[config.mk]
export PLATFORM = asap7
export DESIGN_NAME = switch_input_conditioner
export DESIGN_NICKNAME = d
export VERILOG_FILES = /design/src/rtl/switch_input_conditioner.sv
export SDC_FILE = /design/constraint.sdc
export NUM_CORES = 1
export LEC_CHECK = 0
export ABC_AREA = 1
export CAP_MARGIN = 25
export CORE_AREA = 1 1 40.6 40.8
export CORNER = WC
export DETAILED_ROUTE_END_ITERATION = 10
export DIE_AREA = 0 0 41.6 41.8
export DONT_BUFFER_PORTS = 1
export RECOVER_POWER = 50
export SYNTH_ARGS = -nofsm -noshare
export SYNTH_HDL_FRONTEND = slang
export SYNTH_SLANG_ARGS = --single-unit
[constraint.sdc]
# times in ps, capacitances in fF
create_clock -name clk -period 1180 [get_ports clk]
set_input_delay 59 -clock clk [delete_from_list [all_inputs] [get_ports clk]]
set_output_delay 59 -clock clk [all_outputs]
set_load 0.5 [all_outputs]
[src/rtl/switch_input_conditioner.sv]
// -----------------------------------------------------------------------------
// switch_input_conditioner
//
// Cleans up the raw board slide switches before they reach the
// memory-mapped switch read path. Bit i of sw_stable is read back at
// address 241000+i.
//
// Each channel is handled on its own. A channel synchronises its raw input
// into the clk domain, debounces it with its own counter, and produces a
// clean level plus single-cycle rise/fall pulses.
//
// Channel map (N_SW = 21):
//   0 Inicio | 1-4 R0/R25/R75/R100 | 5-8 G0/G25/G75/G100
//   9-12 B0/B25/B75/B100 | 13-16 TD0/TD25/TD75/TD100
//   17 H | 18 V | 19 D | 20 P
//
// Parameters:
//   N_SW            number of switch channels
//   SYNC_STAGES     depth of the synchroniser chain (>= 2)
//   DEBOUNCE_CYCLES consecutive mismatching edges needed to accept a new
//                   level (>= 1); 250000 is 5 ms at 50 MHz
//
// Ports:
//   clk            system clock; all state changes on the rising edge
//   rst_n          asynchronous, active-low reset
//   sw_raw         raw asynchronous switch levels
//   sw_stable      debounced level per switch
//   sw_rise        one-cycle pulse when sw_stable[i] goes 0->1
//   sw_fall        one-cycle pulse when sw_stable[i] goes 1->0
//   sw_any_change  OR of all rise/fall pulses (combinational from registers)
// -----------------------------------------------------------------------------
module switch_input_conditioner #(
  parameter int N_SW            = 21,
  parameter int SYNC_STAGES     = 2,
  parameter int DEBOUNCE_CYCLES = 250000
) (
  input  logic            clk,
  input  logic            rst_n,
  input  logic [N_SW-1:0] sw_raw,
  output logic [N_SW-1:0] sw_stable,
  output logic [N_SW-1:0] sw_rise,
  output logic [N_SW-1:0] sw_fall,
  output logic            sw_any_change
);

  localparam int              CNT_W    = $clog2(DEBOUNCE_CYCLES + 1);
  // Count value on which the next mismatching edge commits the new level.
  localparam logic [CNT_W-1:0] CNT_LAST = CNT_W'(DEBOUNCE_CYCLES - 1);
  localparam logic [CNT_W-1:0] CNT_ONE  = CNT_W'(1);

  generate
    for (genvar gi = 0; gi < N_SW; gi++) begin : g_ch
      logic [SYNC_STAGES-1:0] sync_reg;
      logic                   syn;
      logic [CNT_W-1:0]       cnt_reg;
      logic                   stable_reg;
      logic                   rise_reg;
      logic                   fall_reg;

      // Synchroniser: new samples enter at bit 0 and leave from the top bit.
      always_ff @(posedge clk or negedge rst_n) begin
        if (!rst_n) begin
          sync_reg <= '0;
        end else begin
          sync_reg <= {sync_reg[SYNC_STAGES-2:0], sw_raw[gi]};
        end
      end

      assign syn = sync_reg[SYNC_STAGES-1];

      // Debounce: any edge where the synchronised level agrees with the
      // accepted level restarts the count, so only an unbroken run of
      // DEBOUNCE_CYCLES mismatching edges gets through. The counter is
      // cleared on commit, so it never passes CNT_LAST.
      always_ff @(posedge clk or negedge rst_n) begin
        if (!rst_n) begin
          cnt_reg    <= '0;
          stable_reg <= 1'b0;
          rise_reg   <= 1'b0;
          fall_reg   <= 1'b0;
        end else begin
          rise_reg <= 1'b0;
          fall_reg <= 1'b0;
          if (syn == stable_reg) begin
            cnt_reg <= '0;
          end else if (cnt_reg == CNT_LAST) begin
            stable_reg <= syn;
            cnt_reg    <= '0;
            rise_reg   <= syn;
            fall_reg   <= ~syn;
          end else begin
            cnt_reg <= cnt_reg + CNT_ONE;
          end
        end
      end

      assign sw_stable[gi] = stable_reg;
      assign sw_rise[gi]   = rise_reg;
      assign sw_fall[gi]   = fall_reg;
    end
  endgenerate

  assign sw_any_change = |(sw_rise | sw_fall);

endmodule

==> metrics.txt, run 1 <==
status=finished with violations; failing checks=capacitance limit, slew limit; Final Hold Viols=0; PD cells=1330 mW/mm2; Synth area leader=DFFASRHQNx1; initial cell density of the core=24.86%; Lkg Pwr=4055 nW; Clock Path Buffers=3; wl on M2=2805 um; Comb power frac=7.9%; P_sw=between 150 and 200 uW; CTS tree=done; internal power=about 400 uW; CP max stage cell=BUFx2; Layout area overhead=12.85%; initial drt markers=between 400 and 500; Rel. slew slack=-176.0%; sw frac=31.17%; Max Clk Rate=1715 MHz; Hold Crit Class=input port to register; unique cell type count in the Yosys netlist=29; Initial DRT Pass Iterations=4; Clock power frac=52.5%; CP Class=input port to async pin; number of port buffers=0; Non-Filler Instances=3,819; Synth top area share=46.95%; worst path cell trace=BUFx2, BUFx2, BUFx2, BUFx2, BUFx2, BUFx2, BUFx2; Vias=23,940; crit start category=input port; # Post-CTS Setup Buffers=0; latest clock arrival within the worst-skew pair=158 ps; crit-path max FO=135; WL M4=between 300 and 400 um; post-route clock period utilization=about half; fin util=between 20% and 30%; Routability Congestion=0.5326; CP arrival=756 ps; DRC violations left=0; sequential share of power=between 30% and 40%; WL final=6537 um; Pwr Total=585.3 uW; global-route wire length before repair=about 11,000 um; clk root buf=BUFx8; routed length on M3=3240 um; top_reg_cell synth=DFFASRHQNx1; drt wl/cell=1.712 um; ANT nets after route=0; clock sink total=483; worst path bufs/invs=7; Cell Area, Synth=390.0 um2; Post-synth ARST share=100.0%; die area=0.001739 mm2; RSZ-0062 raised after global routing=no; total global-route track usage=4.514%; Peak VDD IR=1089 uV; largest net degree at the start of global routing=around 140; n_diodes=0; vias in the first global route=~22,000; family with the most delay on the worst path=buffers and inverters; Die X-Extent=~42 um; Finish-stage setup viols=0; Critical Path Most Common Cell=BUFx2; core area=about 0.0016 mm2; most frequent cells in the layout=483 x DFFASRHQNx1, 483 x TIEHIx1, 469 x INVx1, 354 x NAND2x1, 341 x NOR2x1; CP required=1353 ps; Synth Register Bits=a little under 500; Final #Nets=3,450; final slew viol count=466; row cnt=about 150; slowest stage delay, CP=420 ps; H-Tree Depth=1; crit path time final=582.9 ps; Mean Syn Cell Area=roughly 0.14 um2; via-per-instance ratio=6.269; sequential fraction of the synthesis area=46.95%; GRT overflow=0; DIE HEIGHT=about 42 um; io pins=87; CTS Buf Count=31; HPWL after DPL=4618 um; Post-Synthesis Cells=2,846; Clock Skews=19.05 ps; dominant cells by area after synthesis=DFFASRHQNx1 47%, NAND2x1 7.9%, NOR2x1 7.6%; share of cells above drive strength 1=16.84%; hold_buf cts=132; Setup TNS=0 ps; CTS clk-pin slew, worst paths=roughly 25 ps; Syn. warnings=1; number of flip-flops under the largest register name=378; Max Cap Viol=3; # placed instances=about 3,600; Worst-Margin Slew=just under 900 ps; Worst setup EP type=async pin
worst paths after layout:
check / depth (start not counted) / endpoint / startpoint / slack (ps)
worst max-delay path: 7 / g_ch[12].cnt_reg[4] / rst_n / 597
worst min-delay path: 6 / g_ch[10].sync_reg[0] / sw_raw[10] / 28
worst max register to register: 6 / g_ch[17].cnt_reg[17] / g_ch[17].sync_reg[1] / 748
worst min register to register: 1 / g_ch[9].sync_reg[1] / g_ch[9].sync_reg[0] / 61
max in group clk: 3 / sw_any_change / g_ch[2].rise_reg / 691
min in group asynchronous: 6 / g_ch[17].cnt_reg[3] / rst_n / 90
final cells by class:
class | instances | area [um2]
inverters | 490 | 21.75
flip-flops and latches | 483 | 183.1
tie cells | 483 | 21.13
multi-input cells | 1802 | 180.0
clock inverters | 17 | 2.726
fillers | 6829 | 1129
repair buffers | 136 | 9.914
well taps | 368 | 10.73
clock buffers | 40 | 10.76
layer usage:
| layer | track usage (%) | vias to the layer above | part of all wire, % |
|---|---|---|---|
| M7 | 0 | - | 0 |
| M6 | 0 | 0 | 0 |
| M5 | 0.6448 | 0 | 2.1 |
| M4 | 0.8521 | 75 | 5.4 |
| M3 | 9.275 | 614 | 50 |
| M2 | 11.19 | 13702 | 43 |
| M1 | - | 9549 | - |
stage by stage:
step / hold WS (ps) / instance area (um2) / worst slack (ps)
2_1_floorplan: 30.75 / 411.1 / 794.0
3_3_place_gp: 34.92 / 418.0 / 756.7
3_5_place_dp: 35.12 / 418.0 / 752.4
4_1_cts: 2.778 / 441.3 / 670.3
5_1_grt: 14.44 / 440.1 / 525.0
6_report: 27.56 / 440.1 / 597.1
power by group through the flow:
stage | Combinational [mW] | Sequential [mW] | Clock [mW]
after floorplan | 0.0301 | 0.236 | 0
after global placement | 0.0389 | 0.237 | 0
after detailed placement | 0.0390 | 0.237 | 0
after CTS | 0.0473 | 0.232 | 0.318
after global routing | 0.0497 | 0.232 | 0.330
final | 0.0460 | 0.232 | 0.307
synthesized netlist by cell type, drive strengths merged (19+ instances only):
cell and instances:
AO21 83, AND3 273, BUF 70, XOR2 19, NOR3 30, AND4 56
DFFASRHQN 483, AND2 165, AOI21 111, OR2 27, OA21 63, OR3 39
OAI21 55, NAND2 389, INV 490, NAND3 88, NOR2 388
kinds of logic after synthesis:
| logic type | after synthesis | share of synthesized area, % |
|---|---|---|
| xor+xnor | 26 | 1.069 |
| flops | 483 | 46.95 |
| other cells | 1 | 0.01122 |
| compound gates | 316 | 8.636 |
| simple gates | 1460 | 36.44 |
| buf+inv | 560 | 6.890 |
worst reg2reg max path, delay by kind of cell, from the launching register on:
family                 cells  stage delay (ps)
AO/OA/AOI/OAI              2              128
AND/OR/NAND/NOR            2               63
buffers and inverters      2              100
flip-flops                 1               99
(Power assumes the default switching activity.)
==> run 2: changes to the inputs <==
==> constraint.sdc (replaced) <==
# times in ps, capacitances in fF
create_clock -name clk -period 610 [get_ports clk]
set_input_delay 30.5 -clock clk [delete_from_list [all_inputs] [get_ports clk]]
set_output_delay 30.5 -clock clk [all_outputs]
set_load 0.5 [all_outputs]
==> run 2 against run 1 <==
Against the previous run: the run still ends with capacitance limit, slew limit unresolved; hold slack lost 2.6 ps; clock skew decreased by 5.8 ps; critical path depth is the same; combinational power up 89%; clock power is 100% higher; critical endpoint unchanged; largest power group unchanged.
==> metrics.txt, run 2 (synthesis results as in run 1) <==
status=finished with violations; failing checks=capacitance limit, slew limit; total global-route track usage=4.547%; Die X-Extent=41.60 um; most frequent cells in the layout=483 x DFFASRHQNx1, 483 x TIEHIx1, 472 x INVx1, 354 x NAND2x1, 341 x NOR2x1; drt wl/cell=1.708 um; Initial DRT Pass Iterations=4; Clock Path Buffers=3; clk root buf=BUFx8; latest clock arrival within the worst-skew pair=between 100 and 150 ps; CP required=approximately 760 ps; crit start category=input port; Setup TNS=0 ps; Lkg Pwr=4080 nW; reg-to-reg setup timing slack=188 ps; Max Clk Rate=1971 MHz; final slew viol count=about 370; global-route wire length before repair=10,810 um; n_diodes=0; via-per-instance ratio=6.293; CTS clk-pin slew, worst paths=25 ps; share of cells above drive strength 1=16.72%; initial drt markers=404; Worst Hold Path EP=g_ch[2].sync_reg[0]; Reg-to-Reg Start=g_ch[17].stable_reg; hold_sp=sw_raw[2]; Layout area overhead=13.07%; Max Cap Viol=2; H-Tree Depth=2; CP arrival=661 ps; # Post-CTS Setup Buffers=0; Pwr Total=roughly 1.2 mW; row cnt=147; clock sink total=483; hold path depth=6; CTS Buf Count=34; DIE HEIGHT=41.80 um; Reg2Reg Capture Point=g_ch[17].cnt_reg[14]; Non-Filler Instances=3,818; post-route cell area=approximately 440 um2; crit path time final=507.5 ps; number of flip-flops under the largest register name=378; Worst setup EP type=async pin; WHS=24.91 ps; Worst-Margin Slew=940.6 ps; GRT overflow=0; ANT nets after route=0; largest net degree at the start of global routing=136; number of port buffers=0; initial cell density of the core=24.86%; Routability Congestion=around 0.53; Final Hold Viols=0; crit-path max FO=135; RSZ-0062 raised after global routing=no; Rel. slew slack=-193.9%; PD cells=between 2000 and 3000 mW/mm2; CTS tree=done; HPWL after DPL=4607 um; io pins=87; post-route clock period utilization=83.19%; Finish-stage setup viols=0; DP Area=418.0 um2; Hold Crit Class=input port to register; Final #Nets=3,452; CP Class=input port to async pin; core area=~0.0016 mm2; DRC violations left=0; Peak VDD IR=1609 uV; # placed instances=3,629; vias in the first global route=22,547; die area=0.001739 mm2; WL final=~6500 um; Clock Skews=13.26 ps; Vias=24,027; Worst Reg-to-Reg Cells=6
## run 2: layout make-up
| class | count | area [um2] |
|---|---|---|
| Multi-Input combinational cell | 1802 | 180.0 |
| Sequential cell | 483 | 183.1 |
| Clock inverter | 10 | 1.648 |
| Timing Repair Buffer | 135 | 10.25 |
| Tap cell | 368 | 10.73 |
| Clock buffer | 47 | 12.44 |
| Fill cell | 6924 | 1128 |
| Inverter | 490 | 21.71 |
| Tie cell | 483 | 21.13 |
## run 2: critical path, stage by stage
cell	delay (ps)
BUFx2	19
BUFx2	24
BUFx2	24
BUFx2	36
BUFx2	86
BUFx24	76
BUFx5	228
## run 2: where the power goes
group,switching [mW],total (mW),internal (mW)
Sequential,0.0104,0.448,0.437
Combinational,0.0587,0.0868,0.0252
Clock,0.277,0.618,0.341
## run 2: repair_timing
| action | CTS | global route |
|---|---|---|
| hold buffers | 131 | 0 |
| setup endpoints to repair | 0 | 0 |
| hold endpoints to repair | 369 | 0 |
## run 2: how the worst max path moves through the flow
stage                        startpoint                   end  cells past startpoint
floorplan            g_ch[2].cnt_reg[0]   g_ch[2].cnt_reg[15]                      8
global placement    g_ch[17].stable_reg  g_ch[17].cnt_reg[16]                      6
detailed placement  g_ch[17].stable_reg  g_ch[17].cnt_reg[16]                      6
CTS                   g_ch[14].rise_reg         sw_any_change                      3
global route                      rst_n   g_ch[12].cnt_reg[7]                      7
finish                            rst_n   g_ch[12].cnt_reg[4]                      7
## run 2: metrics by stage
| step | utilization [%] | worst slack [ps] |
|---|---|---|
| 5_1_grt | 28.11 | 95.09 |
| 4_1_cts | 28.16 | 152.8 |
| 2_1_floorplan | - | 224.0 |
| 3_5_place_dp | 26.64 | 189.5 |
| 6_report | 28.11 | 102.5 |
| 3_3_place_gp | 26.64 | 186.4 |
## run 2: per-layer routing
layer	global-route usage, %	routed length (um)
M7	0	0
M6	0	0
M5	0.8060	133
M4	0.9490	370
M3	9.277	3245
M2	11.12	2769
